The PDK used here is IHP SG13G2 with a modified .lib file: the timing, capacitance and power values were changed, while the .lef, .gds and wire RC files are unchanged. All results below are for the modified .lib, and differ from what the original PDK gives.

File: config.mk
export PLATFORM = ihp-sg13g2
export DESIGN_NAME = fifo_sync_ctrl
export DESIGN_NICKNAME = d
export VERILOG_FILES = /design/src/rtl/fifo_sync_ctrl.sv
export SDC_FILE = /design/constraint.sdc
export NUM_CORES = 1
export LEC_CHECK = 0
export BUFFER_PORTS_ARGS = -buffer_cell sg13g2_buf_2
export CAP_MARGIN = 10
export CORE_ASPECT_RATIO = 1.5
export CORE_MARGIN = 18
export CORE_UTILIZATION = 35
export CTS_BUF_LIST = sg13g2_buf_2 sg13g2_buf_4 sg13g2_buf_8
export DETAILED_ROUTE_END_ITERATION = 7
export HOLD_SLACK_MARGIN = 0.05
export LIB_FILES = /design/modified/sg13g2_stdcell_typ_1p20V_25C.lib
export PLACE_DENSITY = 0.58
export SETUP_SLACK_MARGIN = 0.02
export SYNTH_ARGS = -nofsm -noshare
export SYNTH_HDL_FRONTEND = slang
export SYNTH_SLANG_ARGS = --single-unit
File: constraint.sdc
create_clock -name clk -period 2.2 [get_ports clk]
set_input_delay 0.22 -clock clk [delete_from_list [all_inputs] [get_ports clk]]
set_output_delay 0.22 -clock clk [all_outputs]
set_load 0.01 [all_outputs]
File: src/rtl/fifo_sync_ctrl.sv
// Single-clock FIFO with on-board storage, occupancy counter, almost-full/empty
// thresholds and sticky overflow/underflow flags. A synchronous clr flushes it.
module fifo_sync_ctrl #(
  parameter int DATA_W   = 8,
  parameter int ADDR_W   = 4,
  parameter int AF_LEVEL = 12,
  parameter int AE_LEVEL = 2
) (
  input  logic              clk,
  input  logic              rst,
  input  logic              clr,
  input  logic              w_en,
  input  logic [DATA_W-1:0] w_data,
  input  logic              r_en,
  output logic [DATA_W-1:0] r_data,
  output logic              r_valid,
  output logic              full,
  output logic              empty,
  output logic              almost_full,
  output logic              almost_empty,
  output logic [ADDR_W:0]   count,
  output logic              overflow,
  output logic              underflow,
  output logic [ADDR_W:0]   w_ptr,
  output logic [ADDR_W:0]   r_ptr
);

  localparam int DEPTH = 1 << ADDR_W;
  localparam logic [ADDR_W:0] DEPTH_L = {1'b1, {ADDR_W{1'b0}}};
  localparam logic [ADDR_W:0] AF_L    = (ADDR_W+1)'(AF_LEVEL);
  localparam logic [ADDR_W:0] AE_L    = (ADDR_W+1)'(AE_LEVEL);
  localparam logic [ADDR_W:0] ONE     = (ADDR_W+1)'(1);

  logic [DATA_W-1:0] mem [DEPTH];
  logic              wr_ok;
  logic              rd_ok;
  logic [ADDR_W:0]   count_next;

  // Acceptance uses the registered flags, so a simultaneous read never
  // rescues a write into a full FIFO (and vice versa for empty).
  always_comb begin
    wr_ok      = w_en & ~full;
    rd_ok      = r_en & ~empty;
    count_next = count;
    if (wr_ok && !rd_ok)
      count_next = count + ONE;
    else if (rd_ok && !wr_ok)
      count_next = count - ONE;
  end

  always_ff @(posedge clk) begin
    if (wr_ok && !clr)
      mem[w_ptr[ADDR_W-1:0]] <= w_data;
  end

  // Flags are registered from count_next so they line up with count.
  always_ff @(posedge clk or posedge rst) begin
    if (rst) begin
      w_ptr        <= '0;
      r_ptr        <= '0;
      count        <= '0;
      empty        <= 1'b1;
      almost_empty <= 1'b1;
      full         <= 1'b0;
      almost_full  <= 1'b0;
      overflow     <= 1'b0;
      underflow    <= 1'b0;
      r_valid      <= 1'b0;
      r_data       <= '0;
    end else if (clr) begin
      w_ptr        <= '0;
      r_ptr        <= '0;
      count        <= '0;
      empty        <= 1'b1;
      almost_empty <= 1'b1;
      full         <= 1'b0;
      almost_full  <= 1'b0;
      overflow     <= 1'b0;
      underflow    <= 1'b0;
      r_valid      <= 1'b0;
    end else begin
      if (wr_ok)
        w_ptr <= w_ptr + ONE;
      if (rd_ok) begin
        r_ptr  <= r_ptr + ONE;
        r_data <= mem[r_ptr[ADDR_W-1:0]];
      end
      r_valid      <= rd_ok;
      count        <= count_next;
      empty        <= (count_next == '0);
      full         <= (count_next == DEPTH_L);
      almost_full  <= (count_next >= AF_L);
      almost_empty <= (count_next <= AE_L);
      overflow     <= overflow | (w_en & full);
      underflow    <= underflow | (r_en & empty);
    end
  end

endmodule

File: ihp-sg13g2_excerpts/config.mk
# From ihp-sg13g2/config.mk (excerpt)
# The design's config.mk overrides what is set with ?=.
export DONT_USE_CELLS += \
sg13g2_lgcp_1 \
sg13g2_sighold \
sg13g2_slgcp_1 \
sg13g2_dfrbp_2
export IO_PLACER_V ?= Metal2
export IO_PLACER_H ?= Metal3
export CORE_MARGIN ?= 17.5
export PLACE_DENSITY ?= 0.65
export MIN_ROUTING_LAYER    ?= Metal2
export MAX_ROUTING_LAYER    ?= Metal5
File: ihp-sg13g2_excerpts/tech.lef
# From ihp-sg13g2/lef/sg13g2_tech.lef (excerpt)
LAYER Metal2
  TYPE ROUTING ;
  DIRECTION VERTICAL ;
  PITCH 0.48 ;
  WIDTH 0.20 ;
END Metal2
LAYER Metal3
  TYPE ROUTING ;
  DIRECTION HORIZONTAL ;
  PITCH 0.42 ;
  WIDTH 0.20 ;
END Metal3
LAYER Metal4
  TYPE ROUTING ;
  DIRECTION VERTICAL ;
  PITCH 0.48 ;
  WIDTH 0.20 ;
END Metal4
LAYER Metal5
  TYPE ROUTING ;
  DIRECTION HORIZONTAL ;
  PITCH 0.42 ;
  WIDTH 0.20 ;
END Metal5
# From ihp-sg13g2/lef/sg13g2_stdcell.lef (excerpt)
SITE CoreSite
  CLASS CORE ;
  SIZE 0.48 BY 3.78 ;
END CoreSite
File: ihp-sg13g2_excerpts/setRC.tcl
# From ihp-sg13g2/setRC.tcl (excerpt)
# kohm/um and pF/um, for estimates until the routed wires are extracted.
set_layer_rc -layer Metal2 -resistance 2.53519E-03 -capacitance 1.69121E-04
set_layer_rc -layer Metal3 -resistance 1.54329E-03 -capacitance 1.82832E-04
set_layer_rc -layer Metal4 -resistance 6.31424E-04 -capacitance 1.66454E-04
set_layer_rc -layer Metal5 -resistance 6.84051E-04 -capacitance 8.57431E-05
set_wire_rc -signal -resistance 2.07259E-03 -capacitance 1.73072E-04
set_wire_rc -clock -resistance 2.48603E-03 -capacitance 1.44812E-04
File: ihp-sg13g2_excerpts/modified/cells.lib
/* Modified .lib (not the original IHP SG13G2 values) */
/* An excerpt, not the whole library; the values are the modified ones that the flow read. Cells:
   for some kinds of gate, the type with the most total area after synthesis of the first run. It
   also covers part of the worst setup path after layout of the first run. Delay tables are given
   for some arcs of that path, cut to the rows and columns near its slews and loads. Of an arc's
   conditions, only those that set its delay on the path are kept. The other tables are samples, cut
   to their first index points. Everything else is left out. */
/* /design/modified/sg13g2_stdcell_typ_1p20V_25C.lib (modified) */
library (sg13g2_stdcell_typ_1p20V_25C) {
  delay_model : table_lookup;
  capacitive_load_unit (1,pf);
  leakage_power_unit : "1pW";
  time_unit : "1ns";
  voltage_unit : "1V";
  nom_voltage : 1.2;
  power_lut_template (POWER_7x7ds1) {
    variable_1 : input_transition_time;
    variable_2 : total_output_net_capacitance;
  }
  lu_table_template (TIMING_DELAY_7x7ds1) {
    variable_1 : input_net_transition;
    variable_2 : total_output_net_capacitance;
  }
  power_lut_template (passive_POWER_7x1ds1) {
    variable_1 : input_transition_time;
  }
  cell (sg13g2_a22oi_1) {
    area : 10.8486;
    cell_leakage_power : 372.158;
    pin (Y) {
      direction : "output";
      function : "!((A1*A2)+(B1*B2))";
      max_capacitance : 0.3;
      timing () {
        related_pin : "A1";
        timing_sense : negative_unate;
        timing_type : combinational;
        cell_rise (TIMING_DELAY_7x7ds1) {
          index_1 ("0.0186, 0.0966");
          index_2 ("0.001, 0.0234");
          values ( \
            "0.0454233, 0.155862", \
            "0.0689035, 0.183839" \
          );
        }
      }
    }
    pin (A1) {
      direction : "input";
      capacitance : 0.0026691;
    }
    pin (A2) {
      direction : "input";
      capacitance : 0.00266229;
    }
    pin (B1) {
      direction : "input";
      capacitance : 0.00261257;
    }
    pin (B2) {
      direction : "input";
      capacitance : 0.00259324;
    }
  }
  cell (sg13g2_and2_1) {
    area : 9.072;
    cell_leakage_power : 293.109;
    pin (X) {
      direction : "output";
      function : "(A*B)";
      max_capacitance : 0.3;
      timing () {
        related_pin : "A";
        timing_sense : positive_unate;
        timing_type : combinational;
        cell_rise (TIMING_DELAY_7x7ds1) {
          index_1 ("0.0186, 0.0966, 0.174");
          index_2 ("0.001, 0.0234");
          values ( \
            "0.0417674, 0.0851017", \
            "0.0620469, 0.105994", \
            "0.0753549, 0.119823" \
          );
        }
      }
    }
    pin (A) {
      direction : "input";
      capacitance : 0.0029748;
    }
    pin (B) {
      direction : "input";
      capacitance : 0.00296726;
    }
  }
  cell (sg13g2_buf_1) {
    area : 7.2576;
    pin (X) {
      direction : "output";
      function : "A";
      max_capacitance : 0.3;
      timing () {
        related_pin : "A";
        timing_sense : positive_unate;
        timing_type : combinational;
        cell_rise (TIMING_DELAY_7x7ds1) {
          index_1 ("0.0966, 0.174");
          index_2 ("0.0234, 0.039, 0.0648, 0.108");
          values ( \
            "0.134305, 0.173588, 0.238221, 0.346522", \
            "0.153701, 0.192909, 0.257651, 0.365807" \
          );
        }
      }
    }
    pin (A) {
      direction : "input";
      capacitance : 0.00262553;
    }
  }
  cell (sg13g2_buf_2) {
    area : 9.072;
    pin (X) {
      direction : "output";
      function : "A";
      max_capacitance : 0.6;
      timing () {
        related_pin : "A";
        timing_sense : positive_unate;
        timing_type : combinational;
        cell_rise (TIMING_DELAY_7x7ds1) {
          index_1 ("0.0966, 0.174, 0.3294");
          index_2 ("0.0468, 0.078");
          values ( \
            "0.148251, 0.187596", \
            "0.171386, 0.210792", \
            "0.206745, 0.245509" \
          );
        }
      }
    }
    pin (A) {
      direction : "input";
      capacitance : 0.00303834;
    }
  }
  cell (sg13g2_buf_8) {
    area : 23.5872;
    cell_leakage_power : 1600.11;
    pin (X) {
      direction : "output";
      function : "A";
      max_capacitance : 2.4;
      internal_power () {
        related_pin : "A";
        rise_power (POWER_7x7ds1) {
          index_1 ("0.0186, 0.0966");
          index_2 ("0.001, 0.1872");
          values ( \
            "0.0424419, 0.0472959", \
            "0.0416058, 0.0449647" \
          );
        }
      }
    }
    pin (A) {
      direction : "input";
      capacitance : 0.0099363;
    }
  }
  cell (sg13g2_dfrbpq_1) {
    area : 48.9888;
    cell_leakage_power : 1143.56;
    pin (Q) {
      direction : "output";
      function : "IQ";
      max_capacitance : 0.3;
      timing () {
        related_pin : "CLK";
        timing_sense : non_unate;
        timing_type : rising_edge;
        cell_rise (TIMING_DELAY_7x7ds1) {
          index_1 ("0.0186, 0.0966, 0.174");
          index_2 ("0.039, 0.0648");
          values ( \
            "0.246331, 0.31317", \
            "0.281915, 0.348421", \
            "0.305664, 0.37216" \
          );
        }
      }
    }
    pin (CLK) {
      direction : "input";
      capacitance : 0.00301895;
      internal_power () {
        rise_power (passive_POWER_7x1ds1) {
          index_1 ("0.0186, 0.0966");
          values ( \
            "0.0165702, 0.0159907" \
          );
        }
      }
    }
    pin (D) {
      direction : "input";
      capacitance : 0.00154739;
    }
    pin (RESET_B) {
      direction : "input";
      capacitance : 0.00554446;
    }
    ff (IQ,IQN) {
      clear : "RESET_B'";
      clocked_on : "CLK";
      next_state : "D";
    }
  }
  cell (sg13g2_inv_1) {
    area : 5.4432;
    cell_leakage_power : 118.446;
    pin (Y) {
      direction : "output";
      function : "!(A)";
      max_capacitance : 0.3;
      timing () {
        related_pin : "A";
        timing_sense : negative_unate;
        timing_type : combinational;
        cell_rise (TIMING_DELAY_7x7ds1) {
          index_1 ("0.0186, 0.0966, 0.174");
          index_2 ("0.001, 0.0234, 0.039");
          values ( \
            "0.0187139, 0.0772562, 0.116605", \
            "0.0362484, 0.115915, 0.156831", \
            "0.045008, 0.146537, 0.192226" \
          );
        }
      }
    }
    pin (A) {
      direction : "input";
      capacitance : 0.00349829;
    }
  }
  cell (sg13g2_mux2_1) {
    area : 18.144;
    cell_leakage_power : 421.24;
    pin (X) {
      direction : "output";
      function : "(!S*A0)+(S*A1)";
      max_capacitance : 0.3;
      timing () {
        related_pin : "S";
        timing_sense : negative_unate;
        timing_type : combinational;
        when : "(A0 * !A1)";
        cell_fall (TIMING_DELAY_7x7ds1) {
          index_1 ("0.174, 0.3294");
          index_2 ("0.001, 0.0234");
          values ( \
            "0.206795, 0.277294", \
            "0.239447, 0.310046" \
          );
        }
      }
      internal_power () {
        related_pin : "S";
        rise_power (POWER_7x7ds1) {
          index_1 ("0.0186, 0.0966, 0.174");
          index_2 ("0.001, 0.0234, 0.039");
          values ( \
            "0.0106198, 0.0110651, 0.0110973", \
            "0.010513, 0.0109357, 0.011004", \
            "0.0104764, 0.0108163, 0.0108884" \
          );
        }
      }
    }
    pin (A0) {
      direction : "input";
      capacitance : 0.00339227;
    }
    pin (A1) {
      direction : "input";
      capacitance : 0.00351922;
    }
    pin (S) {
      direction : "input";
      capacitance : 0.00616138;
    }
  }
  cell (sg13g2_mux4_1) {
    area : 38.1024;
    pin (X) {
      direction : "output";
      function : "(A0*(!S0*!S1))+(A1*(S0*!S1))+(A2*(!S0*S1))+(A3*(S0*S1))";
      max_capacitance : 0.3;
      timing () {
        related_pin : "A3";
        timing_sense : positive_unate;
        timing_type : combinational;
        cell_fall (TIMING_DELAY_7x7ds1) {
          index_1 ("0.0186, 0.0966, 0.174");
          index_2 ("0.001, 0.0234");
          values ( \
            "0.183661, 0.270272", \
            "0.216384, 0.302844", \
            "0.243046, 0.330091" \
          );
        }
      }
    }
    pin (A0) {
      direction : "input";
      capacitance : 0.00339453;
    }
    pin (A1) {
      direction : "input";
      capacitance : 0.00336688;
    }
    pin (A2) {
      direction : "input";
      capacitance : 0.00339288;
    }
    pin (A3) {
      direction : "input";
      capacitance : 0.00346823;
    }
    pin (S0) {
      direction : "input";
      capacitance : 0.0100635;
    }
    pin (S1) {
      direction : "input";
      capacitance : 0.00612202;
    }
  }
  cell (sg13g2_nand2_1) {
    area : 7.2576;
    cell_leakage_power : 149.492;
    pin (Y) {
      direction : "output";
      function : "!(A*B)";
      max_capacitance : 0.3;
      timing () {
        related_pin : "B";
        timing_sense : negative_unate;
        timing_type : combinational;
        cell_rise (TIMING_DELAY_7x7ds1) {
          index_1 ("0.0186, 0.0966");
          index_2 ("0.001, 0.0234");
          values ( \
            "0.0166818, 0.0568493", \
            "0.0329091, 0.084088" \
          );
        }
      }
    }
    pin (A) {
      direction : "input";
      capacitance : 0.00320338;
    }
    pin (B) {
      direction : "input";
      capacitance : 0.00330571;
    }
  }
  cell (sg13g2_nand4_1) {
    area : 10.8864;
    pin (Y) {
      direction : "output";
      function : "!(A*B*C*D)";
      max_capacitance : 0.3;
      timing () {
        related_pin : "C";
        timing_sense : negative_unate;
        timing_type : combinational;
        cell_fall (TIMING_DELAY_7x7ds1) {
          index_1 ("0.0186, 0.0966, 0.174");
          index_2 ("0.001, 0.0234");
          values ( \
            "0.0498895, 0.161982", \
            "0.0660492, 0.180874", \
            "0.0773407, 0.197297" \
          );
        }
      }
    }
    pin (A) {
      direction : "input";
      capacitance : 0.00318684;
    }
    pin (B) {
      direction : "input";
      capacitance : 0.00334148;
    }
    pin (C) {
      direction : "input";
      capacitance : 0.00336227;
    }
    pin (D) {
      direction : "input";
      capacitance : 0.00332927;
    }
  }
  cell (sg13g2_nor2_1) {
    area : 7.2576;
    cell_leakage_power : 228.869;
    pin (Y) {
      direction : "output";
      function : "!(A+B)";
      max_capacitance : 0.3;
      timing () {
        related_pin : "A";
        timing_sense : negative_unate;
        timing_type : combinational;
        cell_rise (TIMING_DELAY_7x7ds1) {
          index_1 ("0.0186, 0.0966");
          index_2 ("0.001, 0.0234, 0.039");
          values ( \
            "0.0327194, 0.134875, 0.204903", \
            "0.0511763, 0.159151, 0.229414" \
          );
        }
      }
    }
    pin (A) {
      direction : "input";
      capacitance : 0.00316231;
    }
    pin (B) {
      direction : "input";
      capacitance : 0.00303582;
    }
  }
  cell (sg13g2_o21ai_1) {
    area : 9.072;
    cell_leakage_power : 267.21;
    pin (Y) {
      direction : "output";
      function : "!((A1+A2)*B1)";
      max_capacitance : 0.3;
      timing () {
        related_pin : "A1";
        timing_sense : negative_unate;
        timing_type : combinational;
        cell_rise (TIMING_DELAY_7x7ds1) {
          index_1 ("0.0186, 0.0966, 0.174");
          index_2 ("0.001, 0.0234");
          values ( \
            "0.046789, 0.156539", \
            "0.0667438, 0.179222", \
            "0.0797188, 0.198635" \
          );
        }
      }
    }
    pin (A1) {
      direction : "input";
      capacitance : 0.00370871;
    }
    pin (A2) {
      direction : "input";
      capacitance : 0.00367466;
    }
    pin (B1) {
      direction : "input";
      capacitance : 0.00353059;
    }
  }
  cell (sg13g2_or3_1) {
    area : 12.7008;
    cell_leakage_power : 299.931;
    pin (X) {
      direction : "output";
      function : "(A+B+C)";
      max_capacitance : 0.3;
      timing () {
        related_pin : "A";
        timing_sense : positive_unate;
        timing_type : combinational;
        cell_rise (TIMING_DELAY_7x7ds1) {
          index_1 ("0.0186, 0.0966");
          index_2 ("0.001, 0.0234");
          values ( \
            "0.0632653, 0.129553", \
            "0.103333, 0.170007" \
          );
        }
      }
    }
    pin (A) {
      direction : "input";
      capacitance : 0.00254235;
    }
    pin (B) {
      direction : "input";
      capacitance : 0.00247708;
    }
    pin (C) {
      direction : "input";
      capacitance : 0.00235502;
    }
  }
  cell (sg13g2_tiehi) {
    area : 7.2576;
    cell_leakage_power : 90.5831;
    pin (L_HI) {
      direction : "output";
      function : "1";
    }
  }
  cell (sg13g2_xnor2_1) {
    area : 14.5152;
    cell_leakage_power : 375.9;
    pin (Y) {
      direction : "output";
      function : "!(A^B)";
      max_capacitance : 0.3;
      timing () {
        related_pin : "A";
        timing_sense : non_unate;
        timing_type : combinational;
        cell_rise (TIMING_DELAY_7x7ds1) {
          index_1 ("0.0186, 0.0966");
          index_2 ("0.001, 0.0234, 0.039");
          values ( \
            "0.056028, 0.192007, 0.284637", \
            "0.0843959, 0.22514, 0.318145" \
          );
        }
      }
    }
    pin (A) {
      direction : "input";
      capacitance : 0.00742076;
    }
    pin (B) {
      direction : "input";
      capacitance : 0.00671657;
    }
  }
}
The following results are with the modified .lib, not the original.
== The excerpt's cells in the synthesized netlist of the first run ==
{| class="wikitable"
|+ Cells by type
! cell !! number !! area of all instances (um^2)
|-
| dfrbpq_1 || 158 || 7740.2
|-
| mux2_1 || 160 || 2903.0
|-
| mux4_1 || 25 || 952.6
|-
| buf_8 || 12 || 283.0
|-
| nand2_1 || 30 || 217.7
|-
| nor2_1 || 25 || 181.4
|-
| nand4_1 || 13 || 141.5
|-
| buf_1 || 19 || 137.9
|-
| xnor2_1 || 8 || 116.1
|-
| inv_1 || 13 || 70.8
|-
| buf_2 || 6 || 54.4
|-
| a22oi_1 || 5 || 54.2
|-
| and2_1 || 4 || 36.3
|-
| o21ai_1 || 3 || 27.2
|-
| or3_1 || 2 || 25.4
|-
| tiehi || 1 || 7.3
|-
| other types (18) || 71 || 865.5
|-
| all cells || 555 || 13814.7
|}

== Cell delays on the worst setup path of the routed design of the first run ==
Extracted parasitics: loads include the wires, and delays are computed at the effective capacitance, not at the whole load.

* Path kind: register -> register
* Launch clock arrival: 0.2803 ns

{| class="wikitable"
|+ Arcs
! cell !! timing arc !! transitions !! input wire delay (ns) !! input slew (ns) !! fanout !! load (pF) !! arc delay (ns) !! arrival at the output (ns)
|-
| dfrbpq_1 || CLK->Q || rise->rise || 0.0000 || 0.0235 || 8 || 0.0477 || 0.2706 || 0.5509
|-
| buf_2 || A->X || rise->rise || 0.0004 || 0.1839 || 8 || 0.0696 || 0.2003 || 0.7517
|-
| buf_1 || A->X || rise->rise || 0.0036 || 0.1336 || 7 || 0.0533 || 0.2184 || 0.9736
|-
| mux2_1 || S->X || rise->fall || 0.0006 || 0.1995 || 1 || 0.0077 || 0.2331 || 1.2074
|-
| mux4_1 || A3->X || fall->fall || 0.0001 || 0.0503 || 1 || 0.0064 || 0.2179 || 1.4254
|-
| nand2_1 || B->Y || fall->rise || 0.0001 || 0.0538 || 1 || 0.0050 || 0.0321 || 1.4576
|-
| nand4_1 || C->Y || rise->fall || 0.0000 || 0.0272 || 1 || 0.0033 || 0.0632 || 1.5209
|}

* Arrival: 1.5209 ns
* Required time: 2.3630 ns
* Setup slack: 0.8421 ns

The following results are with the modified .lib, not the original.
==> results of run 1 <==
## final cells by class
cell class	instances	area (µm²)
Clock buffer	51	1174
Multi-Input combinational cell	329	5282
Sequential cell	158	7740
Inverter	14	78.02
Timing Repair Buffer	85	702.2
Fill cell	2328	23230
Tie cell	128	929.0
## cells by family after synthesis
| kind of cell | count (synthesis) |
|---|---|
| buffers and inverters | 67 |
| muxes | 185 |
| other | 1 |
| xor gates and xnor gates | 13 |
| AOI/OAI and AO/OA | 13 |
| DFF | 158 |
| and+or+nand+nor | 118 |
## registers in the layout, summed over array words and instances, names as in the netlist
| signal | cells |
|---|---|
| count | 5 |
| underflow | 1 |
| r_valid | 1 |
| mem | 128 |
| almost_empty | 1 |
| r_ptr | 5 |
| r_data | 8 |
| overflow | 1 |
| almost_full | 1 |
| full | 1 |
| empty | 1 |
| w_ptr | 5 |
## routing by layer
layer	wire length [µm]	up-vias	global-route usage
Metal5	0	-	0
Metal4	1104	0	0.0005607
Metal3	10410	85	0.09064
Metal2	13980	2217	0.1695
Metal1	-	2432	-
## synthesized netlist by cell type, types with 8 or more instances
cell      instances  area [µm²]
buf_1            19       137.9
buf_4            16       232.2
buf_8            12       283.0
dfrbpq_1        158        7740
inv_1            13       70.76
mux2_1          160        2903
mux4_1           25       952.6
nand2_1          30       217.7
nand3_1          17       154.2
nand4_1          13       141.5
nor2_1           25       181.4
xnor2_1           8       116.1
## through the flow
step | setup slack, ps | utilization | cells
5_1_grt | 744.4 | 0.4064 | 765
2_1_floorplan | 1234 | - | 682
3_3_place_gp | 847.1 | 0.3764 | 714
6_report | 842.1 | 0.4064 | 765
4_1_cts | 835.5 | 0.4064 | 765
3_5_place_dp | 826.5 | 0.3764 | 714
## power breakdown
part | internal (µW) | switching (µW) | total (µW)
clock | 1890 | 942 | 2840
combinational | 488 | 339 | 827
sequential | 6520 | 161 | 6680
## path summary, 6_finish.rpt
check / to / slack (ps)
max: r_data[4] / 840
min: r_ptr[4] / 100
max reg2reg: r_data[4] / 840
min reg2reg: overflow / 260
max in group asynchronous: w_ptr[1] / 1430
min in group asynchronous: count[2] / 220
==> key figures, run 1 <==
Global routing
  • Initial antenna violation count: 0
  • First-pass GRT wire length: 38510 µm
  • Vias in the first global route: 5052
  • GRT Util Overall: 0.06297
  • Largest net degree at the start of global routing: 17
  • Gr ovfl total: 0

Clocking
  • Worst-Skew Late Latency: 280 ps
  • Resized Gates After CTS: 0
  • Clk sinks: 158
  • Post CTS Setup Buffer Count: 0
  • Clk buf depth: 3
  • H-tree levels: 5
  • Clock root cell: buf_8
  • Hold Buf Count CTS: 0
  • TritonCTS clock tree: built
  • CTS Buf Count: 49
  • CTS clk-pin slew, worst paths: 20 ps

Critical path
  • Critical path type: reg2reg
  • CP arrival: 1520 ps
  • Critical R2R Launch: r_ptr[1]
  • Slowest cell delay on critical path: 270 ps
  • Buf/Inv on CP: 2
  • CP required: 2360 ps
  • Critical path cell sequence: buf_2, buf_1, mux2_1, mux4_1, nand2_1, nand4_1
  • Worst Setup SP: r_ptr[1]
  • Crit-path slowest cell: dfrbpq_1
  • R2r worst-path depth: 6
  • Crit path launch type: flop
  • Crit path max-delay family: multiplexers
  • CP Capture Type: flop
  • Levels on crit path: 6
  • Max FO, Critical Path: 8

Timing
  • Final TNS setup: 0 ps
  • Max-slew violation count: 0
  • Min Tclk post-route: 1358 ps
  • Final period utilization: 0.6172
  • RSZ-0062 raised after global routing: no
  • Pins over their fanout limit: 1
  • # setup viols final: 0
  • Normalized max-slew margin: 0.7781
  • Worst hold slack: 95.16 ps
  • Max Freq: 0.7364 GHz
  • Worst-margin pin slew: 556.4 ps
  • Final hold violations: 0
  • Clock Skew: 6.850 ps

Place
  • DP HPWL: 18990 µm
  • Cell area after placement: 0.01473 mm²
  • Routability cong.: 0.4482
  • Port bufs: 42

Route
  • Number of vias per cell: 6.188
  • Final WL: 25500 µm
  • DR WL/cell: 33.33 µm
  • DRT iter0 DRCs: 180
  • Vias post-DR: 4734
  • DR DRC count: 0
  • Router iterations before antenna repair: 4
  • Number of routed nets with antenna violations: 0

Floorplan
  • Die Footprint: 0.05537 mm²
  • FP Rows: 64
  • Initial Util: 0.3530
  • Tapcells: 0
  • Die extent in y: 279.3 µm
  • Core area: 0.03913 mm²
  • I/O Pins: 43
  • Die Wd: 198.2 µm

Logic synthesis
  • Register area share after synthesis: 0.5603
  • Compound-Gate Fraction of Synth Area: 0.009968
  • Post-Syn Instances: 555
  • Post-synthesis xor/xnor area fraction: 0.01366
  • Post-Syn Area: 0.01381 mm²
  • Synth Flop Type: dfrbpq_1
  • Mux cell area share after synthesis: 0.2791
  • Largest family of logic cells by synthesized area: multiplexers
  • Yosys cell types: 34
  • Avg Cell Area, Syn: 24.89 µm²
  • Yosys reg bits: 158
  • Number of synthesis warnings: 1
  • Simple-gate portion of the synthesized area: 0.07959

Run status
  • Violated checks: fanout limit
  • Status: finished, violations left

Finish
  • Fraction of layout cells with a size suffix above 1: 0.1477
  • Number of nets in the layout: 778
  • Most common cell after layout, fill and taps aside: mux2_1
  • Final instance area: 0.01591 mm²
  • N_diodes: 0
  • Most frequent cells in the layout: mux2_1, dfrbpq_1, tiehi, buf_8, buf_2
  • Syn-to-layout area delta: 15.13%

Power
  • Pwr per Cell Area: 650.8 mW/mm²
  • Worst ir drop on vdd: 5.709 mV
  • Power Total: 10350 µW
  • Leak pwr: 2.511 µW

Run
  • MaxCap Viol Count: 0

Hold path
  • Worst Hold Class: in2reg
  • Worst Hold Depth: 2
  • Min-Delay Startpoint: clr
No activity file was read; power rests on OpenSTA's default activity.
==> inputs of run 2 (changes only) <==
--- a/config.mk
+++ b/config.mk
@@ -14,7 +14,7 @@
 export DETAILED_ROUTE_END_ITERATION = 7
 export HOLD_SLACK_MARGIN = 0.05
 export LIB_FILES = /design/modified/sg13g2_stdcell_typ_1p20V_25C.lib
-export PLACE_DENSITY = 0.58
+export PLACE_DENSITY = 0.6
 export SETUP_SLACK_MARGIN = 0.02
 export SYNTH_ARGS = -nofsm -noshare
 export SYNTH_HDL_FRONTEND = slang
==> constraint.sdc (replaced) <==
create_clock -name clk -period 1.2 [get_ports clk]
set_input_delay 0.12 -clock clk [delete_from_list [all_inputs] [get_ports clk]]
set_output_delay 0.12 -clock clk [all_outputs]
set_load 0.01 [all_outputs]
The following results are with the modified .lib, not the original.
==> key figures, run 2 (synthesis results as in run 1) <==
Route
  • DRT Metal2 WL: 14490 µm
  • Number of vias per cell: 6.074
  • Number of routed nets with antenna violations: 0
  • Metal3 wire len: 10260 µm
  • Vias post-DR: 4811
  • DR WL/cell: 32.21 µm
  • Router iterations before antenna repair: 4
  • Final WL: 25510 µm
  • DR DRC count: 0
  • Routed wl Metal4: 768 µm
  • Top Metal Used: Metal4
  • DRT iter0 DRCs: 207

Finish
  • N_diodes: 0
  • Largest register FFs: 128
  • Number of nets in the layout: 805
  • Fraction of layout cells with a size suffix above 1: 0.1742
  • Syn-to-layout area delta: 17.86%
  • Most common cell after layout, fill and taps aside: mux2_1
  • Most frequent cells in the layout: mux2_1, dfrbpq_1, tiehi, buf_2, buf_8

Timing
  • Max Freq: 0.9282 GHz
  • Worst hold slack: 90.20 ps
  • Worst-margin pin slew: 315.7 ps
  • RSZ-0062 raised after global routing: no
  • Final TNS setup: 0 ps
  • Pins over their fanout limit: 1
  • Normalized max-slew margin: 0.8741
  • Final hold violations: 0
  • # setup viols final: 0
  • Max-slew violation count: 0
  • Clock Skew: 9.202 ps
  • Min Tclk post-route: 1077 ps
  • Final period utilization: 0.8978

Clocking
  • Clk buf depth: 3
  • Post CTS Setup Buffer Count: 0
  • Clock root cell: buf_8
  • Clk sinks: 158
  • CTS Buf Count: 49
  • CTS clk-pin slew, worst paths: 20 ps
  • Worst-Skew Late Latency: 280 ps
  • TritonCTS clock tree: built
  • H-tree levels: 5

Hold path
  • Worst Hold Class: in2reg

Critical path
  • Max FO, Critical Path: 8
  • Slowest cell delay on critical path: 310 ps
  • CP Capture Type: flop
  • Crit path launch type: primary input
  • CP required: 1370 ps
  • Crit-path slowest cell: dlygate4sd3_1
  • Critical path cell sequence: dlygate4sd3_1, buf_2, nor2b_2, nand3_1, nor3_2, buf_4, mux2_1
  • Critical path type: in2reg
  • CP arrival: 1240 ps

Global routing
  • Gr ovfl total: 0
  • Vias in the first global route: 5132
  • First-pass GRT wire length: 38480 µm
  • Initial antenna violation count: 0
  • Largest net degree at the start of global routing: 17
  • GRT Util Overall: 0.06262

Power
  • Pwr per Cell Area: 1168 mW/mm²
  • Worst ir drop on vdd: 6.723 mV
  • Leak pwr: 2.501 µW

Run status
  • Violated checks: fanout limit
  • Status: finished, violations left

Floorplan
  • Die extent in y: 279.3 µm
  • I/O Pins: 43
  • Core area: 0.03913 mm²
  • Tapcells: 0
  • FP Rows: 64
  • Initial Util: 0.3530
  • Die Wd: 198.2 µm
  • Die Footprint: 0.05537 mm²

Place
  • DP HPWL: 19530 µm
  • Routability cong.: 0.4485
  • Port bufs: 42

Run
  • MaxCap Viol Count: 0
## run 2: changes by cell type in the layout (fill, tap and decap cells not counted), sizes merged
cell         previous run  this run
buf                   136       157
dlygate4sd3             0         6
## run 2: where the power goes
group          total, µW  switching (µW)  internal [µW]
clock               5200            1720           3470
sequential         12200             279          12000
combinational       1580             651            932
total              19000            2650          16400
## run 2: metrics by stage
step           instance area, µm²  cells  power (µW)  setup WS [ps]    util
3_3_place_gp                15000    735       13860          73.55  0.3833
5_1_grt                     16280    792       19500          70.14  0.4161
3_5_place_dp                15000    735       13900          62.78  0.3833
2_1_floorplan               14740    682       13410          234.3       -
6_report                    16280    792       19020          122.6  0.4161
4_1_cts                     16240    790       19100          36.96  0.4151
## run 2: timing repair
| item | in CTS | in global routing |
|---|---|---|
| gates resized for setup | 1 | 2 |
| endpoints found under the setup margin | 1 | 3 |
| hold endpoints to repair | 4 | 2 |
| hold buffers | 4 | 2 |
## run 2: final timing paths
| path | to | start | cells after the start | slack [ps] |
|---|---|---|---|---|
| setup / recovery | mem[15][4] | w_en | 7 | 120 |
| hold / removal | mem[6][1] | w_data[1] | 2 | 90 |
| setup reg to reg | r_data[6] | r_ptr[1] | 5 | 130 |
| hold reg to reg | underflow | underflow | 2 | 250 |
| max in group asynchronous | w_ptr[1] | rst | 3 | 740 |
| min in group asynchronous | r_valid | rst | 2 | 190 |
## run 2: routing by layer
metal | GRT usage | up-vias
Metal1 | - | 2478
Metal2 | 0.1674 | 2241
Metal3 | 0.08852 | 92
Metal4 | 0.003765 | 0
Metal5 | 0 | -
## run 2: worst max-delay path, delay by kind of cell
family / cells / cell delay (ps)
buffers and inverters: 3 / 550
multiplexers: 1 / 200
AND/OR/NAND/NOR: 3 / 370
## run 2: final cells by class
type	count	area [µm²]
multi-input cells	329	5282
clock buffers	51	1174
inverters	14	78.02
repair buffers	112	1078
flip-flops and latches	158	7742
tie cells	128	929.0
fillers	2296	22850
